===== src/rtl/uart_rx_frame.sv =====
// -----------------------------------------------------------------------------
// uart_rx_frame
//
// Oversampling UART receiver feeding the ASCII-hex-to-fixed-point assembler.
// Recovers 8N1 frames, or 8-data + parity + 1-stop frames when the macro
// UART_RX_PARITY_EN is defined (PARITY_ODD then picks odd/even sense).
// Each bit is decided by a 3-sample majority vote around mid-bit.
//
// Ports:
//   clk        in   system clock
//   rst_n      in   synchronous active-low reset
//   rxd        in   asynchronous serial line, idle high
//   asc        out  [7:0] last good byte (held until the next good byte)
//   start      out  one-cycle pulse: asc newly updated
//   dataerror  out  one-cycle pulse: parity mismatch (0 without parity)
//   frameerror out  one-cycle pulse: stop bit sampled low
//   busy       out  high from start-bit detect until the FSM is back in IDLE
// -----------------------------------------------------------------------------
module uart_rx_frame #(
    parameter int CLK_FREQ   = 50000000,
    parameter int BAUD       = 115200,
    parameter int OVERSAMPLE = 16,
    parameter int PARITY_ODD = 0
) (
    input  logic       clk,
    input  logic       rst_n,
    input  logic       rxd,
    output logic [7:0] asc,
    output logic       start,
    output logic       dataerror,
    output logic       frameerror,
    output logic       busy
);

    localparam int DIV = CLK_FREQ / (BAUD * OVERSAMPLE);
    localparam int DW  = (DIV > 1) ? $clog2(DIV) : 1;
    localparam int SW  = $clog2(OVERSAMPLE);

    localparam logic [DW-1:0] DIV_LAST = DW'(DIV - 1);
    localparam logic [SW-1:0] S_LO     = SW'(OVERSAMPLE / 2 - 1);
    localparam logic [SW-1:0] S_MID    = SW'(OVERSAMPLE / 2);
    localparam logic [SW-1:0] S_HI     = SW'(OVERSAMPLE / 2 + 1);
    localparam logic [SW-1:0] S_LAST   = SW'(OVERSAMPLE - 1);

    // Reject parameter sets the sampling scheme cannot support.
    if (OVERSAMPLE < 8 || (OVERSAMPLE % 2) != 0 || DIV < 1 ||
        PARITY_ODD < 0 || PARITY_ODD > 1) begin : g_param_check
        $error("uart_rx_frame: illegal parameter combination");
    end

    typedef enum logic [2:0] {
        ST_IDLE   = 3'd0,
        ST_START  = 3'd1,
        ST_DATA   = 3'd2,
        ST_STOP   = 3'd3,
        ST_BREAK  = 3'd4
`ifdef UART_RX_PARITY_EN
        , ST_PARITY = 3'd5
`endif
    } state_t;

`ifdef UART_RX_PARITY_EN
    // Expected parity bit for a data byte in the configured sense.
    function automatic logic parity_bit(input logic [7:0] data);
        return (^data) ^ (PARITY_ODD != 0);
    endfunction
`endif

    state_t          state_q, state_d;
    logic            rx_meta_q, rxs_q;
    logic [DW-1:0]   div_q, div_d;
    logic [SW-1:0]   scnt_q, scnt_d;
    logic [2:0]      bit_q, bit_d;
    logic [1:0]      smp_q, smp_d;
    logic [7:0]      hold_q, hold_d;
    logic [7:0]      asc_q, asc_d;
    logic            start_q, start_d;
    logic            ferr_q, ferr_d;
    logic            busy_q, busy_d;
`ifdef UART_RX_PARITY_EN
    logic            derr_q, derr_d;
    logic            par_err_q, par_err_d;
`endif
    logic            tick_s, vote_s, vote_now_s, bit_end_s;

    // Two-flop synchroniser; idles high so reset never looks like a start bit.
    always_ff @(posedge clk) begin
        if (!rst_n) begin
            rx_meta_q <= 1'b1;
            rxs_q     <= 1'b1;
        end else begin
            rx_meta_q <= rxd;
            rxs_q     <= rx_meta_q;
        end
    end

    // State, counter and output registers.
    always_ff @(posedge clk) begin
        if (!rst_n) begin
            state_q   <= ST_IDLE;
            div_q     <= {DW{1'b0}};
            scnt_q    <= {SW{1'b0}};
            bit_q     <= 3'd0;
            smp_q     <= 2'b00;
            hold_q    <= 8'h00;
            asc_q     <= 8'h00;
            start_q   <= 1'b0;
            ferr_q    <= 1'b0;
            busy_q    <= 1'b0;
`ifdef UART_RX_PARITY_EN
            derr_q    <= 1'b0;
            par_err_q <= 1'b0;
`endif
        end else begin
            state_q   <= state_d;
            div_q     <= div_d;
            scnt_q    <= scnt_d;
            bit_q     <= bit_d;
            smp_q     <= smp_d;
            hold_q    <= hold_d;
            asc_q     <= asc_d;
            start_q   <= start_d;
            ferr_q    <= ferr_d;
            busy_q    <= busy_d;
`ifdef UART_RX_PARITY_EN
            derr_q    <= derr_d;
            par_err_q <= par_err_d;
`endif
        end
    end

    // Next-state, bit timing and output pulse logic.
    always_comb begin
        state_d = state_q;
        div_d   = div_q;
        scnt_d  = scnt_q;
        bit_d   = bit_q;
        smp_d   = smp_q;
        hold_d  = hold_q;
        asc_d   = asc_q;
        start_d = 1'b0;
        ferr_d  = 1'b0;
`ifdef UART_RX_PARITY_EN
        derr_d    = 1'b0;
        par_err_d = par_err_q;
`endif
        tick_s     = (div_q == DIV_LAST);
        // The third vote sample is the live synchronised line at the S_HI tick.
        vote_s     = (smp_q[0] & smp_q[1]) | (smp_q[0] & rxs_q) | (smp_q[1] & rxs_q);
        vote_now_s = tick_s && (scnt_q == S_HI);
        bit_end_s  = tick_s && (scnt_q == S_LAST);

        case (state_q)
            ST_IDLE: begin
                if (!rxs_q) begin
                    state_d = ST_START;
                end else begin
                    state_d = ST_IDLE;
                end
            end
            ST_START: begin
                if (vote_now_s && vote_s) begin
                    state_d = ST_IDLE;              // false start, silent
                end else if (bit_end_s) begin
                    state_d = ST_DATA;
                    bit_d   = 3'd0;
                end else begin
                    state_d = ST_START;
                end
            end
            ST_DATA: begin
                if (vote_now_s) begin
                    hold_d = {vote_s, hold_q[7:1]}; // LSB arrives first
                end else begin
                    hold_d = hold_q;
                end
                if (bit_end_s && (bit_q == 3'd7)) begin
`ifdef UART_RX_PARITY_EN
                    state_d = ST_PARITY;
`else
                    state_d = ST_STOP;
`endif
                end else if (bit_end_s) begin
                    bit_d = bit_q + 3'd1;
                end else begin
                    state_d = ST_DATA;
                end
            end
`ifdef UART_RX_PARITY_EN
            ST_PARITY: begin
                if (vote_now_s) begin
                    par_err_d = (vote_s != parity_bit(hold_q));
                end else begin
                    par_err_d = par_err_q;
                end
                if (bit_end_s) begin
                    state_d = ST_STOP;
                end else begin
                    state_d = ST_PARITY;
                end
            end
`endif
            ST_STOP: begin
                // Decide at the mid-bit vote so back-to-back frames are not missed.
                if (vote_now_s) begin
                    if (!vote_s) begin
                        ferr_d  = 1'b1;             // framing error outranks parity
                        state_d = ST_BREAK;
                    end
`ifdef UART_RX_PARITY_EN
                    else if (par_err_q) begin
                        derr_d  = 1'b1;
                        state_d = ST_IDLE;
                    end
`endif
                    else begin
                        asc_d   = hold_q;
                        start_d = 1'b1;
                        state_d = ST_IDLE;
                    end
                end else begin
                    state_d = ST_STOP;
                end
            end
            ST_BREAK: begin
                if (rxs_q) begin
                    state_d = ST_IDLE;
                end else begin
                    state_d = ST_BREAK;
                end
            end
            default: begin
                state_d = ST_IDLE;
            end
        endcase

        // Timers run only inside a frame; they restart from 0 on every start detect.
        if (state_q == ST_IDLE || state_q == ST_BREAK ||
            state_d == ST_IDLE || state_d == ST_BREAK) begin
            div_d  = {DW{1'b0}};
            scnt_d = {SW{1'b0}};
        end else if (tick_s) begin
            div_d = {DW{1'b0}};
            if (scnt_q == S_LAST) begin
                scnt_d = {SW{1'b0}};
            end else begin
                scnt_d = scnt_q + 1'b1;
            end
            if (scnt_q == S_LO) begin
                smp_d = {smp_q[1], rxs_q};
            end else if (scnt_q == S_MID) begin
                smp_d = {rxs_q, smp_q[0]};
            end else begin
                smp_d = smp_q;
            end
        end else begin
            div_d  = div_q + 1'b1;
            scnt_d = scnt_q;
        end

        busy_d = (state_d != ST_IDLE);
    end

    assign asc        = asc_q;
    assign start      = start_q;
    assign frameerror = ferr_q;
    assign busy       = busy_q;
`ifdef UART_RX_PARITY_EN
    assign dataerror  = derr_q;
`else
    assign dataerror  = 1'b0;
`endif

endmodule

===== config.mk =====
export PLATFORM = asap7
export DESIGN_NAME = uart_rx_frame
export DESIGN_NICKNAME = d
export VERILOG_FILES = /design/src/rtl/uart_rx_frame.sv
export SDC_FILE = /design/constraint.sdc
export NUM_CORES = 1
export LEC_CHECK = 0
export ABC_AREA = 1
export BUFFER_PORTS_ARGS = -buffer_cell BUFx2_ASAP7_75t_R
export CORE_MARGIN = 1
export CORE_UTILIZATION = 25
export CORNER = BC
export DETAILED_ROUTE_END_ITERATION = 8
export PLACE_DENSITY = 0.47
export SETUP_SLACK_MARGIN = 15.0
export SLEW_MARGIN = 40
export SYNTH_ARGS = -nofsm -noshare
export SYNTH_HDL_FRONTEND = slang
export SYNTH_SLANG_ARGS = --single-unit

===== constraint.sdc =====
# times in ps, capacitances in fF
create_clock -name clk -period 285 [get_ports clk]
set_input_delay 57 -clock clk [delete_from_list [all_inputs] [get_ports clk]]
set_output_delay 57 -clock clk [all_outputs]
set_load 2 [all_outputs]

==> flow_summary_export.csv, run 1 <==
group,metric,value,unit
flow_run,max-cap-violations,0,
die,fp.dieH,12.4,um
global_route,track_usage,3.30,%
timing,drv_slew,0,
power,power_frac_comb,3.9,%
global_route,grt_pass1_vias,1473,
die,start_util,25.4,%
logic_synthesis,syn_area_per_cell,0.133,um2
final_layout,fill_cells,491,
clock_network,cts_buffers,5,
min_path,hp-class,"in2reg",
clock_network,cts_setup_buffers,0,
logic_synthesis,synth-compound-area-share,17.5,%
clock_network,cts_tree,"done",
logic_synthesis,synth_comb_area_leader,"simple AND/OR/NAND/NOR gates",
timing,max_slew.worst_pin.slew,100,ps
route,vias,1516,
logic_synthesis,synthXorXnorAreaFrac,2.39,%
timing,final.setup.tns,0,ps
final_layout,nNetsFinal,221,
route,wire_per_inst,1.27,um
route,drcViolationCount,0,
power,p_leak,18.9,nW
clock_network,clock_sinks,38,
worst_setup_path,end_kind,"flip-flop",
power,swShare,22.6,%
timing,max_slew_margin,68.6,%
die,ioPinCount,15,
route,viasPerCell,5.14,
worst_setup_path,path_max_fanout,6,
worst_setup_path,worstPathRequired,316,ps
route,postRouteAntennaNets,0,
die,rows,38,
worst_setup_path,startpoint_type,"flip-flop",
route,wl,374,um
placed_design,gp_congestion,0.487,
clock_network,holdBufCountCts,0,
final_layout,drive_gt1_share,36.1,%
final_layout,area_delta_synth_final,13.3,%
logic_synthesis,synth-seq-area-share,41.2,%
outcome,status,"completed",
clock_network,path_clk_slew,25,ps
logic_synthesis,ys_types,33,
timing,hold_viol,0,
route,initialDrtViolationCount,21,
die,coreArea,106,um2
final_layout,layout_commonest_cell,"DFFHQNx1",
clock_network,htree_levels,2,
placed_design,port_buffers,13,
logic_synthesis,syn_area,26.9,um2
clock_network,worstSkewPairLatency,39,ps
power,p_per_area,11200,nW/um2
global_route,grt_max_degree,18,
clock_network,cts-root-buf,"BUFx2",
logic_synthesis,ys_warn_count,1,
die,die_x,12.4,um
placed_design,dp_hpwl,283,um
worst_setup_path,path_class,"reg2reg",
timing,setup_violations,0,
power,seq_power_share,58.9,%
logic_synthesis,synth_seq_cells,38,
timing,post-route-period-util,78.9,%
global_route,grt_overflow,0,
logic_synthesis,syn_inst,202,
power,intPower,0.000265,W
timing,min_period,225,ps
die,die_area,153,um2
power,total_switching_power,0.0000773,W
timing,rsz0062_at_grt,"false",
logic_synthesis,yosys.area_share.simple,29.8,%
final_layout,multi_input_area,13.5,um2
final_layout,final_util,28.8,%
timing,fmaxAchievable,4450,MHz
power,clock_power_share,37.3,%
timing,fin_skew,2.99,ps
logic_synthesis,synth_adder_area_share,0.488,%
worst_setup_path,worstPathArrival,256,ps
route,dr.pass1.iters,2,
power,ir_worst_vdd,0.00305,V
clock_network,clockBufferDepth,2,
final_layout,layout_common_cells,"DFFHQNx1 (38), INVx1 (35), NAND2x1 (20), BUFx2 (19), OA21x2 (16)",
global_route,grt_first_pass_wirelength,647,um
final_layout,seqCellArea,11.1,um2
logic_synthesis,synth_nets,205,
final_layout,antenna_cells,0,
clock_network,cts-resized-gates,0,
==> cells in the mapped netlist (all sizes together) <==
| cell type | count | area, um2 |
|---|---|---|
| OAI21 | 4 | 0.467 |
| AND5 | 1 | 0.117 |
| OA211 | 8 | 0.933 |
| XOR2 | 3 | 0.481 |
| BUF | 5 | 0.452 |
| INV | 39 | 1.82 |
| TIELO | 1 | 0.0437 |
| DFFHQN | 38 | 11.1 |
| XNOR2 | 1 | 0.160 |
| OR2 | 2 | 0.175 |
| NAND3 | 5 | 1.06 |
| NOR2 | 20 | 2.10 |
| NOR3 | 1 | 0.292 |
| AND2 | 7 | 0.729 |
| AOI21 | 6 | 0.700 |
| AND3 | 10 | 0.991 |
| AOI211 | 3 | 0.525 |
| OA21 | 16 | 1.63 |
| MAJ | 1 | 0.131 |
| NAND2 | 24 | 2.33 |
| AND4 | 2 | 0.219 |
| AO21 | 5 | 0.437 |
==> final cells by class <==
cell class | instances | area share [%]
flip-flops and latches | 38 | 36.4
inverters | 39 | 5.98
tie cells | 1 | 0.144
well taps | 76 | 7.27
repair buffers | 14 | 3.40
clock buffers | 8 | 2.58
multi-input cells | 119 | 44.3
==> registers in the layout, indices dropped and copies added (netlist names), 2 cells and up <==
name,flops
asc,8
bit_q,3
div_q,5
hold_q,8
scnt_q,4
smp_q,2
state_q,3
==> logic make-up (layout without fill, tap and decap cells) <==
| family | after synthesis | count (layout) |
|---|---|---|
| adders and majority gates | 1 | 1 |
| xor gates and xnor gates | 4 | 4 |
| AOI/OAI and AO/OA | 42 | 42 |
| buffers and inverters | 44 | 61 |
| DFF | 38 | 38 |
| and+or+nand+nor | 72 | 72 |
| other | 1 | 1 |
==> metal layers <==
layer  vias up  GRT usage (%)  routed length (um)
M4          11           1.50                  22
M5           0           1.28                  11
M2         803           7.59                 171
M6           0              0                   0
M3          37           5.91                 168
M7           -              0                   0
M1         665              -                   -
==> worst max-delay path: stages, from the launching register on <==
cell and delay, ps:
DFFHQNx1 56, INVx3 9, NAND2x2 10, NOR2x2 11
NAND3x2 17, OAI21x1 17, NOR2x2 11, NOR2x2 11
AOI21x1 29, NAND2x1 15, AND2x2 21, NOR2x2 7
==> path summary, 6_finish.rpt <==
check	from	end	slack [ps]	depth (start not counted)
worst max-delay path	scnt_q[0]	smp_q[0]	60	11
worst min register to register	rx_meta_q	rxs_q	32	1
worst max register to register	scnt_q[0]	smp_q[0]	60	11
worst min-delay path	rxd	rx_meta_q	31	2
==> power groups by stage <==
stage | registers, W | clock network, W | logic [W]
after floorplan | 0.000210 | 0 | 0.0000125
after global placement | 0.000210 | 0 | 0.0000135
after detailed placement | 0.000210 | 0 | 0.0000135
after CTS | 0.000202 | 0.000131 | 0.0000135
after global routing | 0.000202 | 0.000138 | 0.0000140
final | 0.000202 | 0.000128 | 0.0000132
==> through the flow <==
| stage | hold WS (ps) | power [W] | instances | worst slack [ps] | instance area, um2 |
|---|---|---|---|---|---|
| global placement | 32.9 | 0.000223 | 287 | 61.4 | 29.7 |
| floorplan | 30.4 | 0.000222 | 202 | 68.4 | 26.9 |
| CTS | 29.3 | 0.000346 | 295 | 58.2 | 30.5 |
| detailed placement | 31.8 | 0.000223 | 287 | 57.8 | 29.7 |
| global route | 27.5 | 0.000353 | 295 | 50.4 | 30.5 |
| finish | 30.6 | 0.000342 | 295 | 60.1 | 30.5 |
No activity file was read; power rests on OpenSTA's default activity.
==> run 2, diff against run 1 <==
PLACE_DENSITY = 0.48   (was 0.47)
clock period = 185 ps   (was 285 ps; I/O delays follow)
==> flow_summary_export.csv, run 2 (same netlist as run 1, synthesis figures left out) <==
group,metric,value,unit
placed_design,gp_congestion,0.508,
global_route,grt_overflow,0,
route,initialDrtViolationCount,42,
clock_network,htree_levels,2,
final_layout,final_util,32.6,%
worst_setup_path,worstSetupStartpoint,"div_q[0]",
final_layout,area_delta_synth_final,28.2,%
timing,fin_skew,4.16,ps
clock_network,cts_tree,"done",
clock_network,holdBufCountCts,0,
route,vias,1676,
power,p_per_area,14600,nW/um2
timing,hold_viol,0,
final_layout,layout_common_cells,"DFFHQNx1 (36), INVx1 (33), BUFx3 (33), BUFx2 (18), NAND2x1 (17)",
power,p_total,0.000503,W
die,die_x,12.4,um
timing,fmaxAchievable,5020,MHz
outcome,status,"finished, violations left",
die,die_area,153,um2
die,start_util,25.4,%
route,drcViolationCount,0,
worst_setup_path,path_class,"reg2reg",
global_route,grt_max_degree,16,
route,dr.pass1.iters,2,
route,wire_per_inst,1.23,um
worst_setup_path,worstPathArrival,234,ps
placed_design,dp_hpwl,311,um
final_layout,antenna_cells,0,
worst_setup_path,end_kind,"flip-flop",
clock_network,clockBufferDepth,2,
global_route,grt_pass1_vias,1648,
timing,setup_violations,30,
worst_setup_path,reg2reg_from,"div_q[0]",
die,fp.dieH,12.4,um
min_path,hp-class,"in2reg",
die,coreArea,106,um2
timing,max_slew.worst_pin.slew,57.8,ps
clock_network,path_clk_slew,30,ps
route,postRouteAntennaNets,0,
clock_network,clock_sinks,38,
clock_network,worstSkewPairLatency,41,ps
power,p_leak,25.1,nW
timing,rsz0062_at_grt,"true",
worst_setup_path,worstPathRequired,220,ps
power,ir_worst_vdd,0.00329,V
placed_design,place_inst,316,
global_route,track_usage,3.63,%
die,rows,38,
worst_setup_path,startpoint_type,"flip-flop",
timing,drv_slew,0,
timing,post-route-period-util,108,%
global_route,grt_first_pass_wirelength,706,um
final_layout,drive_gt1_share,49.2,%
final_layout,final_cells,334,
worst_setup_path,path_max_fanout,4,
route,viasPerCell,5.02,
worst_setup_path,reg2reg_slack,-14,ps
timing,min_period,199,ps
final_layout,layout_commonest_cell,"DFFHQNx1",
timing,final.setup.worst_slack,-14.4,ps
final_layout,nNetsFinal,260,
clock_network,cts_buffers,5,
placed_design,port_buffers,13,
final_layout,fill_cells,518,
die,ioPinCount,15,
outcome,violations,"setup timing",
route,wl,412,um
clock_network,cts-root-buf,"BUFx2",
flow_run,max-cap-violations,0,
min_path,min_from,"rxd",
timing,max_slew_margin,81.9,%
==> run 2: changes by cell type in the layout (fill, tap and decap cells not counted), sizes merged <==
cell  previous run  this run
BUF             22        58
INV             39        42
==> run 2: critical path, stage by stage (launching register included) <==
cell	delay [ps]
DFFHQNx1	50
INVx4	10
NOR3x2	13
AND2x4	21
AND2x4	17
NOR2x2	9
NOR2x2	8
AOI21x1	20
BUFx6f	18
AND4x2	25
==> run 2: per-layer routing <==
layer	part of all wire [%]	GRT usage (%)	wire, um
M2	42	7.51	173
M3	50	7.27	205
M4	5.1	1.53	21
M5	2.9	1.47	12
M6	0	0	0
M7	0	0	0
==> run 2: final timing paths <==
check / to / cells after the start
setup / recovery: scnt_q[2] / 9
hold / removal: rx_meta_q / 2
setup reg to reg: scnt_q[2] / 9
hold reg to reg: rxs_q / 1
==> run 2: report_power, final <==
part	switching (W)	internal [W]	leakage, nW
clock network	0.000119	0.0000479	0.397
registers	0.00000143	0.000309	6.30
logic	0.0000147	0.0000104	18.4
==> run 2: area by class of cell <==
cell class | count | area (um2) | area share [%]
Inverter | 39 | 1.85 | 5.37
Multi-Input combinational cell | 119 | 13.8 | 40.0
Sequential cell | 38 | 11.1 | 32.2
Timing Repair Buffer | 53 | 4.86 | 14.1
Tie cell | 1 | 0.0437 | 0.127
Tap cell | 76 | 2.22 | 6.43
Clock buffer | 5 | 0.365 | 1.06
Clock inverter | 3 | 0.248 | 0.719
==> run 2: metrics by stage <==
step                      setup TNS [ps]  worst slack (ps)  hold slack, ps  cell area, um2
final                               -326             -14.4            9.02            34.5
after global routing                -520             -21.2            6.13            34.5
after CTS                           -248             -13.6            7.67            33.9
after detailed placement            -288             -21.0            30.6            32.4
after global placement              -273             -19.1            30.9            32.4
after floorplan                     -308             -26.2            30.4            26.9
==> run 2: repair_timing <==
| item | 4_1_cts | 5_1_grt |
|---|---|---|
| gates resized for setup | 8 | 5 |
| setup buffers | 5 | 4 |
| pin swaps | 22 | 21 |
| endpoints found under the setup margin | 31 | 33 |
| gates cloned | 1 | 0 |
